[src/rtl/dmem_arbiter_if.sv]
// Bus bundle between the MEM stage, the external requester, the arbiter and Data_Memory.
// The arbiter sits on the slave side; CPU, EXT and the memory together form the master side.
interface dmem_arbiter_if #(
  parameter int ADDR_W = 8,
  parameter int DATA_W = 8
);
  logic              cpu_req;
  logic              cpu_we;
  logic [ADDR_W-1:0] cpu_addr;
  logic [DATA_W-1:0] cpu_wdata;
  logic [DATA_W-1:0] cpu_rdata;
  logic              cpu_stall;

  logic              ext_req;
  logic              ext_we;
  logic [ADDR_W-1:0] ext_addr;
  logic [DATA_W-1:0] ext_wdata;
  logic              ext_gnt;
  logic [DATA_W-1:0] ext_rdata;
  logic              ext_valid;
  logic              ext_err;

  logic              dm_mem_read;
  logic              dm_mem_write;
  logic [ADDR_W-1:0] dm_address;
  logic [DATA_W-1:0] dm_write_data;
  logic [DATA_W-1:0] dm_read_data;

  modport master (
    output cpu_req, cpu_we, cpu_addr, cpu_wdata,
    output ext_req, ext_we, ext_addr, ext_wdata,
    output dm_read_data,
    input  cpu_rdata, cpu_stall,
    input  ext_gnt, ext_rdata, ext_valid, ext_err,
    input  dm_mem_read, dm_mem_write, dm_address, dm_write_data
  );

  modport slave (
    input  cpu_req, cpu_we, cpu_addr, cpu_wdata,
    input  ext_req, ext_we, ext_addr, ext_wdata,
    input  dm_read_data,
    output cpu_rdata, cpu_stall,
    output ext_gnt, ext_rdata, ext_valid, ext_err,
    output dm_mem_read, dm_mem_write, dm_address, dm_write_data
  );
endinterface

[src/rtl/dmem_arbiter.sv]
// Data-memory arbiter: CPU has default priority, EXT gets capped bursts plus starvation protection.
// Define DMEM_ARB_PROTECT_EN to block (and flag) EXT writes below PROT_BASE.
module dmem_arbiter #(
  parameter int                ADDR_W       = 8,
  parameter int                DATA_W       = 8,
  parameter int                STARVE_LIMIT = 4,
  parameter int                EXT_BURST    = 4,
  parameter logic [ADDR_W-1:0] PROT_BASE    = 'h10
) (
  input  logic          clock,
  input  logic          reset,
  dmem_arbiter_if.slave bus
);

  typedef enum logic {ARB_CPU, ARB_EXT} arb_state_t;

  localparam int WAIT_W = $clog2(STARVE_LIMIT + 1);
  localparam int BEAT_W = $clog2(EXT_BURST + 1);
  localparam logic [WAIT_W-1:0] WAIT_LAST = WAIT_W'(STARVE_LIMIT - 1);
  localparam logic [BEAT_W-1:0] BEAT_LAST = BEAT_W'(EXT_BURST - 1);

  arb_state_t        state;
  logic [WAIT_W-1:0] wait_cnt;
  logic [BEAT_W-1:0] beat_cnt;
  logic              ext_own;
  logic              ext_beat;
  logic              ext_blocked;
  logic [ADDR_W-1:0] addr_sel;
  logic [DATA_W-1:0] wdata_sel;

  assign ext_own  = (state == ARB_EXT);
  assign ext_beat = ext_own & bus.ext_req;

`ifdef DMEM_ARB_PROTECT_EN
  assign ext_blocked = bus.ext_we & (bus.ext_addr < PROT_BASE);
`else
  logic unused_prot_base;
  assign ext_blocked      = 1'b0;
  assign unused_prot_base = ^PROT_BASE;
`endif

  always_comb begin
    addr_sel         = ext_own ? bus.ext_addr  : bus.cpu_addr;
    wdata_sel        = ext_own ? bus.ext_wdata : bus.cpu_wdata;
    bus.dm_mem_read  = 1'b0;
    bus.dm_mem_write = 1'b0;
    if (!reset) begin
      if (ext_own) begin
        bus.dm_mem_read  = bus.ext_req & ~bus.ext_we;
        bus.dm_mem_write = bus.ext_req & bus.ext_we & ~ext_blocked;
      end else begin
        bus.dm_mem_read  = bus.cpu_req & ~bus.cpu_we;
        bus.dm_mem_write = bus.cpu_req & bus.cpu_we;
      end
    end
  end

  assign bus.dm_address    = addr_sel;
  assign bus.dm_write_data = wdata_sel;
  assign bus.cpu_rdata     = bus.dm_read_data;
  assign bus.cpu_stall     = ext_own & bus.cpu_req;
  assign bus.ext_gnt       = ext_own;

  always_ff @(posedge clock) begin
    if (reset) begin
      state         <= ARB_CPU;
      wait_cnt      <= '0;
      beat_cnt      <= '0;
      bus.ext_rdata <= '0;
      bus.ext_valid <= 1'b0;
      bus.ext_err   <= 1'b0;
    end else begin
      bus.ext_valid <= ext_beat & ~bus.ext_we;
      bus.ext_err   <= ext_beat & bus.ext_we & ext_blocked;
      if (ext_beat && !bus.ext_we)
        bus.ext_rdata <= bus.dm_read_data;

      unique case (state)
        ARB_CPU: begin
          // The CPU access in the cycle that hands over still completes; EXT takes the next cycle.
          if (!bus.ext_req) begin
            wait_cnt <= '0;
          end else if (!bus.cpu_req || wait_cnt == WAIT_LAST) begin
            state    <= ARB_EXT;
            wait_cnt <= '0;
            beat_cnt <= '0;
          end else begin
            wait_cnt <= wait_cnt + 1'b1;
          end
        end
        ARB_EXT: begin
          if (!bus.ext_req) begin
            state <= ARB_CPU;
          end else if (beat_cnt == BEAT_LAST) begin
            state    <= ARB_CPU;
            beat_cnt <= '0;
          end else begin
            beat_cnt <= beat_cnt + 1'b1;
          end
        end
      endcase
    end
  end

endmodule
[src/flat_wrapper.sv]
// flat-port wrapper written by rule: the top's interface ports become plain ports
module dmem_arbiter_flat 
#(
  parameter int                ADDR_W       = 8,
  parameter int                DATA_W       = 8,
  parameter int                STARVE_LIMIT = 4,
  parameter int                EXT_BURST    = 4,
  parameter logic [ADDR_W-1:0] PROT_BASE    = 'h10
)
  (clock, reset, bus_cpu_req, bus_cpu_we, bus_cpu_addr, bus_cpu_wdata, bus_ext_req, bus_ext_we, bus_ext_addr, bus_ext_wdata, bus_dm_read_data, bus_cpu_rdata, bus_cpu_stall, bus_ext_gnt, bus_ext_rdata, bus_ext_valid, bus_ext_err, bus_dm_mem_read, bus_dm_mem_write, bus_dm_address, bus_dm_write_data);
  dmem_arbiter_if #(.ADDR_W(ADDR_W), .DATA_W(DATA_W)) bus_i ();
  input  logic clock;
  input  logic reset;
  input wire logic [$bits(bus_i.cpu_req)-1:0] bus_cpu_req;
  input wire logic [$bits(bus_i.cpu_we)-1:0] bus_cpu_we;
  input wire logic [$bits(bus_i.cpu_addr)-1:0] bus_cpu_addr;
  input wire logic [$bits(bus_i.cpu_wdata)-1:0] bus_cpu_wdata;
  input wire logic [$bits(bus_i.ext_req)-1:0] bus_ext_req;
  input wire logic [$bits(bus_i.ext_we)-1:0] bus_ext_we;
  input wire logic [$bits(bus_i.ext_addr)-1:0] bus_ext_addr;
  input wire logic [$bits(bus_i.ext_wdata)-1:0] bus_ext_wdata;
  input wire logic [$bits(bus_i.dm_read_data)-1:0] bus_dm_read_data;
  output wire logic [$bits(bus_i.cpu_rdata)-1:0] bus_cpu_rdata;
  output wire logic [$bits(bus_i.cpu_stall)-1:0] bus_cpu_stall;
  output wire logic [$bits(bus_i.ext_gnt)-1:0] bus_ext_gnt;
  output wire logic [$bits(bus_i.ext_rdata)-1:0] bus_ext_rdata;
  output wire logic [$bits(bus_i.ext_valid)-1:0] bus_ext_valid;
  output wire logic [$bits(bus_i.ext_err)-1:0] bus_ext_err;
  output wire logic [$bits(bus_i.dm_mem_read)-1:0] bus_dm_mem_read;
  output wire logic [$bits(bus_i.dm_mem_write)-1:0] bus_dm_mem_write;
  output wire logic [$bits(bus_i.dm_address)-1:0] bus_dm_address;
  output wire logic [$bits(bus_i.dm_write_data)-1:0] bus_dm_write_data;
  assign bus_i.cpu_req = bus_cpu_req;
  assign bus_i.cpu_we = bus_cpu_we;
  assign bus_i.cpu_addr = bus_cpu_addr;
  assign bus_i.cpu_wdata = bus_cpu_wdata;
  assign bus_i.ext_req = bus_ext_req;
  assign bus_i.ext_we = bus_ext_we;
  assign bus_i.ext_addr = bus_ext_addr;
  assign bus_i.ext_wdata = bus_ext_wdata;
  assign bus_i.dm_read_data = bus_dm_read_data;
  assign bus_cpu_rdata = bus_i.cpu_rdata;
  assign bus_cpu_stall = bus_i.cpu_stall;
  assign bus_ext_gnt = bus_i.ext_gnt;
  assign bus_ext_rdata = bus_i.ext_rdata;
  assign bus_ext_valid = bus_i.ext_valid;
  assign bus_ext_err = bus_i.ext_err;
  assign bus_dm_mem_read = bus_i.dm_mem_read;
  assign bus_dm_mem_write = bus_i.dm_mem_write;
  assign bus_dm_address = bus_i.dm_address;
  assign bus_dm_write_data = bus_i.dm_write_data;
  dmem_arbiter #(.ADDR_W(ADDR_W), .DATA_W(DATA_W), .STARVE_LIMIT(STARVE_LIMIT), .EXT_BURST(EXT_BURST), .PROT_BASE(PROT_BASE)) u_core (.clock(clock), .reset(reset), .bus(bus_i));
endmodule
[config.mk]
export PLATFORM = ihp-sg13g2
export DESIGN_NAME = dmem_arbiter_flat
export DESIGN_NICKNAME = d
export VERILOG_FILES = /design/src/rtl/dmem_arbiter_if.sv /design/src/rtl/dmem_arbiter.sv /design/src/flat_wrapper.sv
export SDC_FILE = /design/constraint.sdc
export NUM_CORES = 1
export LEC_CHECK = 0
export ABC_AREA = 1
export BUFFER_PORTS_ARGS = -buffer_cell sg13g2_buf_2
export CAP_MARGIN = 20
export CORE_MARGIN = 20
export CORE_UTILIZATION = 40
export CTS_BUF_LIST = sg13g2_buf_8
export DETAILED_ROUTE_END_ITERATION = 6
export GPL_TIMING_DRIVEN = 1
export HOLD_SLACK_MARGIN = 0.02
export PLACE_DENSITY = 0.79
export SETUP_SLACK_MARGIN = 0.15
export SLEW_MARGIN = 20
export SYNTH_ARGS = -nofsm -noshare
export SYNTH_HDL_FRONTEND = slang
export SYNTH_SLANG_ARGS = --single-unit
[constraint.sdc]
create_clock -name clock -period 0.8 [get_ports clock]
set_input_delay 0.16 -clock clock [delete_from_list [all_inputs] [get_ports clock]]
set_output_delay 0.16 -clock clock [all_outputs]
set_load 0.05 [all_outputs]
Word level (Yosys, flattened, before mapping)
Cells that the tools add are included.
Storage, ports and cells
  register bits after elaboration: 16
  latch bits: 0
  RAM bits: 0
  ROM bits: 0
  input bits: 46
  output and inout bits: 38
  word-level logic and storage cells: 45
  memories kept: 0
Operators by class
  add/subtract/negate cells: 2
  multipliers: 0
  divide/modulo/power cells: 0
  magnitude comparators: 0
  equal/unequal tests: 5
  shift-type cells: 0
  mux-type cells: 18
  bitwise logic cells: 10
  reductions and logical operators: 5
Operators by type and width (count)
  2-to-1 mux 3 bit: 6
  2-to-1 mux 8 bit: 2
  2-to-1 mux 1 bit: 8
  bitwise AND 1 bit: 7
  adder 3 x 1 -> 3 bit (second input constant): 2
  equality test 3 x 2 -> 1 bit (second input constant): 2
  one-hot mux 3 bit (2 select lines): 1
  inequality test 2 bit (second input constant): 2
  inverter 1 bit: 3
  AND reduction 3 bit: 1
  logical NOT 1 bit: 2
  inequality test 2 x 1 -> 1 bit (second input constant): 1
  one-hot mux 1 bit (2 select lines): 1
  logical AND 1 bit: 1
  logical OR 1 bit: 1

Logic depth before layout (Yosys ltp)
  depth after elaboration: 5
  gate-level depth with buffers: 6
  mapped depth without buffers: 6

Least setup slack after synthesis
Ideal clock, no wire load.
  path kind: reg-to-output
  start point: register u_core.state, in the netlist u_core.bus.ext_gnt
  end point: output port bus_dm_mem_read
  arrival: 0.923 ns
  required time: 0.640 ns
  slack: -0.283 ns
  stages on the path, launching flop included: 7
  path buffers: 2
  path through: dfrbpq_1 nand2_2 inv_4 nand2b_2 buf_8 buf_16 a21oi_2
On the way
  longest elaborated chain between the ends: 2
Ends and longest elaborated chain
  from (decl): line dmem_arbiter.sv:22  | arb_state_t state;
  from (signal assigned): line dmem_arbiter.sv:66  | state <= ARB_CPU;
  from (signal assigned): line dmem_arbiter.sv:84  | state <= ARB_EXT;
  from (signal assigned): line dmem_arbiter.sv:93  | state <= ARB_CPU;
  2-to-1 mux 1 bit: line dmem_arbiter.sv:48  | if (ext_own) begin
  2-to-1 mux 1 bit: line dmem_arbiter.sv:47  | if (!reset) begin
  to (decl): line flat_wrapper.sv:29  | output wire logic [$bits(bus_i.dm_mem_read)-1:0] bus_dm_mem_read;
No other way between the ends.

Worst setup path after layout
  start point: register u_core.state, in the netlist u_core.bus.ext_gnt
  end point: output port bus_dm_write_data[2]
On the way
  longest elaborated chain between the ends: 1
Ends and longest elaborated chain
  2-to-1 mux 8 bit: line dmem_arbiter.sv:44  | wdata_sel = ext_own ? bus.ext_wdata : bus.cpu_wdata;
  to (decl): line flat_wrapper.sv:32  | output wire logic [$bits(bus_i.dm_write_data)-1:0] bus_dm_write_data;
No other way between the ends.

==> PnR_summary.wiki <==
{| class="wikitable"
! Metric !! Value
|-
| Total of max-cap violations || 0
|-
| Final total power || 0.00245 W
|-
| Finish-stage setup viols || 31
|-
| Layout fillers || 178
|-
| Ant. Diodes || 0
|-
| Dominant combinational cell family by area after synthesis || buffers and inverters
|-
| Post-synth top area share || 41.3%
|-
| Dominant cells by area after synthesis || sg13g2_dfrbpq_1 (41%), sg13g2_mux2_1 (15%), sg13g2_a21oi_2 (6.9%)
|-
| Share of power burned in the clock network || 29.1%
|-
| Reg2reg setup slack || -0.12 ns
|-
| CORE AREA || 4410 µm²
|-
| Cell repeated most along the worst path || sg13g2_buf_8
|-
| Overall track demand over capacity in global routing || 6.82%
|-
| Area share of xor/xnor cells in the synthesized design || 0%
|-
| GPL Wtd Cong || 0.619
|-
| Skew final || 0.00412 ns
|-
| Violations in the final reports || setup timing
|-
| Post-synth top cells || sg13g2_dfrbpq_1 (16), sg13g2_inv_1 (16), sg13g2_mux2_1 (16)
|-
| Top achievable clock speed || 1060 MHz
|-
| Worst relative slew slack || 94.2%
|-
| Final Worst Setup Slack || -0.143 ns
|-
| Final-stage net count || 275
|-
| Flip-flop and latch count after synthesis || 16
|-
| Starting utilization of the core area || 43.1%
|-
| Ys flop type || sg13g2_dfrbpq_1
|-
| Fraction of the mapped netlist area in compound gates || 13.6%
|-
| Critical Setup Path Class || register to output port
|-
| Share of the clock period used by the worst path || 118%
|-
| Count of final hold-check violations || 0
|-
| Transition time of the tightest slew-check pin || 0.145 ns
|-
| Largest net degree at the start of global routing || 9
|-
| Multiplexer area fraction after synthesis || 15.3%
|-
| Biggest area consumer among synthesized cells || sg13g2_dfrbpq_1
|-
| I/O pins || 84
|-
| Post-synth design cell area || 1900 µm²
|-
| Pins over their slew limit || 0
|-
| DRT Wirelength || 6050 µm
|-
| HPWL after detailed placement || 4670 µm
|-
| Terminating pin of the worst hold path || u_core.bus.ext_valid
|-
| Tap Count || 0
|-
| Mapped Avg Cell Area || 16.2 µm²
|-
| IR drop worst, VDD || 0.00646 V
|-
| H-tree Lvls || 2
|-
| Number of buffers added on ports || 82
|-
| Fraction of final layout cells sized beyond drive strength 1 || 60.4%
|-
| Kind of cell adding the most delay to the critical path || flip-flops
|-
| Number of max-fanout violations in the final report || 0
|-
| RR Startpoint || u_core.bus.ext_gnt
|-
| Clock sink count || 16
|-
| Number of stages on the worst setup path || 3
|-
| Final Non-Filler Cells || 230
|-
| RSZ-0062 raised after global routing || true
|-
| Number of routed nets with antenna violations || 0
|-
| Total number of vias || 1,110
|-
| Number of buffers created by CTS || 5
|-
| Residual DRC count || 0
|-
| Wire length of the first global-routing pass || 8680 µm
|-
| Final Core Density || 76.3%
|-
| Die boundary height || 109 µm
|-
| WP buf/inv || 2
|-
| Required @ worst endpoint || 0.64 ns
|-
| Number of placement rows || 17
|-
| Hold Path Origin || reset
|-
| Psw || 0.000572 W
|-
| Initial detailed-routing violation count || 70
|-
| Detailed-router iteration count before antenna repair || 4
|-
| Number of buffers inserted by hold repair at cts || 0
|-
| Clock transition at the registers of the reported paths || 0.03 ns
|-
| Number of instances on the worst hold path || 2
|-
| Number of global-route vias before repair || 1,195
|-
| Leak pwr || 106 nW
|-
| Fraction of power consumed by sequential logic || 45.8%
|-
| Width of the die || 109 µm
|-
| Initial antenna violation count || 0
|-
| P per Cell Area || 728 nW/µm²
|-
| CP Data Arrival Time || 0.78 ns
|-
| Worst min path class || input port to register
|-
| WL per Instance || 26.3 µm
|-
| Maximum buffer depth of the clock tree || 2
|-
| Critical Path End Type || output port
|-
| Worst reg2reg path depth || 7
|-
| Kind of launch point of the worst setup path || register
|-
| Simple-gate area share of the yosys netlist || 13.6%
|-
| Largest fanout of any net on the critical path || 8
|-
| Layout Area Growth over Synthesis || 77.3%
|-
| Part of the Yosys area used for sequential elements || 41.3%
|-
| Clock latency reported for the late side of the worst-skew pair || 0.14 ns
|-
| Critical path, cell by cell || buf_8 -> mux2_2 -> buf_8
|-
| Global route overflow || 0
|-
| Number of placed instances, taps included || 214
|-
| Via density || 4.83
|-
| Ys Warns || 1
|-
| WHS || 0.211 ns
|-
| Final period demand of the worst path || 0.943 ns
|-
| Relative contribution of combinational cells to total power || 25.1%
|-
| Cell internal power dissipation || 0.00188 W
|-
| Worst flop-to-flop path endpoint || u_core.bus.ext_rdata[3]
|-
| Status || finished with violations
|-
| Biggest cell delay along the critical path || 0.24 ns
|-
| Clock Root Buffer || sg13g2_buf_8
|-
| Sw Ratio || 23.3%
|-
| Distinct cell type count after synthesis || 26
|-
| TritonCTS clock tree || built
|-
| Die area || 11,900 µm²
|-
| Syn Inst Count || 117
|-
| Cell with the biggest individual delay on the critical path || sg13g2_dfrbpq_2
|}
-- layer usage --
metal   vias up  global-route usage (%)  part of all wire, %  routed length (µm)
Metal1      590                       -                    -                   -
Metal2      508                    21.0                   67                4050
Metal3       12                    8.06                   32                1940
Metal4        0                       0                 0.96                  58
Metal5        -                       0                    0                   0
-- cell families (layout without fill, tap and decap cells) --
family / after synthesis / after routing
and+or+nand+nor: 28 / 28
AOI/OAI and AO/OA: 23 / 23
muxes: 16 / 16
DFF: 16 / 16
buffers and inverters: 32 / 130
other: 2 / 17
-- worst max path at each step --
stage                       start                   end  slack [ns]
6_report       u_core.bus.ext_gnt  bus_dm_write_data[2]       -0.14
4_1_cts        u_core.bus.ext_gnt  bus_dm_write_data[7]       -0.14
3_5_place_dp   u_core.bus.ext_gnt     bus_dm_address[0]       -0.03
5_1_grt        u_core.bus.ext_gnt    u_core.beat_cnt[1]       -0.19
2_1_floorplan  u_core.bus.ext_gnt       bus_dm_mem_read       -0.16
3_3_place_gp   u_core.bus.ext_gnt  bus_dm_write_data[1]       -0.02
-- flip-flops by register name (all words and copies together) (netlist names) --
name / count
u_core.bus.ext_rdata: 8
u_core.bus.ext_valid: 1
u_core.beat_cnt: 3
u_core.bus.ext_gnt: 1
u_core.wait_cnt: 3
-- layout make-up --
type	instances	area, µm²	share of cell area (%)
Sequential cell	16	786	23.3
Clock buffer	5	118	3.50
Multi-Input combinational cell	67	876	26.0
Inverter	18	111	3.29
Timing Repair Buffer	104	1340	39.7
Tie cell	17	123	3.66
Clock inverter	3	16.3	0.485
-- timing repair --
item                       in CTS  in global routing
setup buffers                   3                  5
setup endpoints to repair      34                 42
pin swaps                       3                  3
gates resized for setup        45                 12
hold endpoints to repair        0                  0
-- metrics by stage --
stage / cell area (µm²) / setup WS [ns] / TNS (ns)
2_1_floorplan: 2080 / -0.164 / -1.26
3_3_place_gp: 2770 / -0.0174 / -0.246
3_5_place_dp: 2770 / -0.0312 / -0.477
4_1_cts: 3250 / -0.141 / -2.64
5_1_grt: 3370 / -0.188 / -4.57
6_report: 3370 / -0.143 / -3.25
-- placed cells by master (no fill, tap or decap) --
cell             instances
sg13g2_nor2b_1           3
sg13g2_nand2b_2          1
sg13g2_nor4_2            2
sg13g2_nand2_2           4
sg13g2_nand3_1           2
sg13g2_buf_2            59
sg13g2_nor2_1            5
sg13g2_buf_4             7
sg13g2_buf_8            31
sg13g2_buf_1            12
sg13g2_inv_2             1
sg13g2_a21oi_2          10
sg13g2_tielo             1
sg13g2_nand2b_1          1
sg13g2_nor2_2            2
sg13g2_nor2b_2           2
sg13g2_nand2_1           4
sg13g2_a21oi_1           2
sg13g2_nor3_2            1
sg13g2_mux2_2           16
sg13g2_o21ai_1          11
sg13g2_inv_4             2
sg13g2_tiehi            16
sg13g2_dfrbpq_2          1
sg13g2_inv_1            18
sg13g2_dfrbpq_1         15
sg13g2_nor3_1            1
-- power by group through the flow --
stage	clock [W]	sequential [W]	combinational [W]
2_1_floorplan	0	0.00115	0.000303
3_3_place_gp	0	0.00113	0.000476
3_5_place_dp	0	0.00113	0.000485
4_1_cts	0.000718	0.00112	0.000594
5_1_grt	0.000762	0.00112	0.000643
6_report	0.000712	0.00112	0.000616
Power figures use the tool's default switching activity.
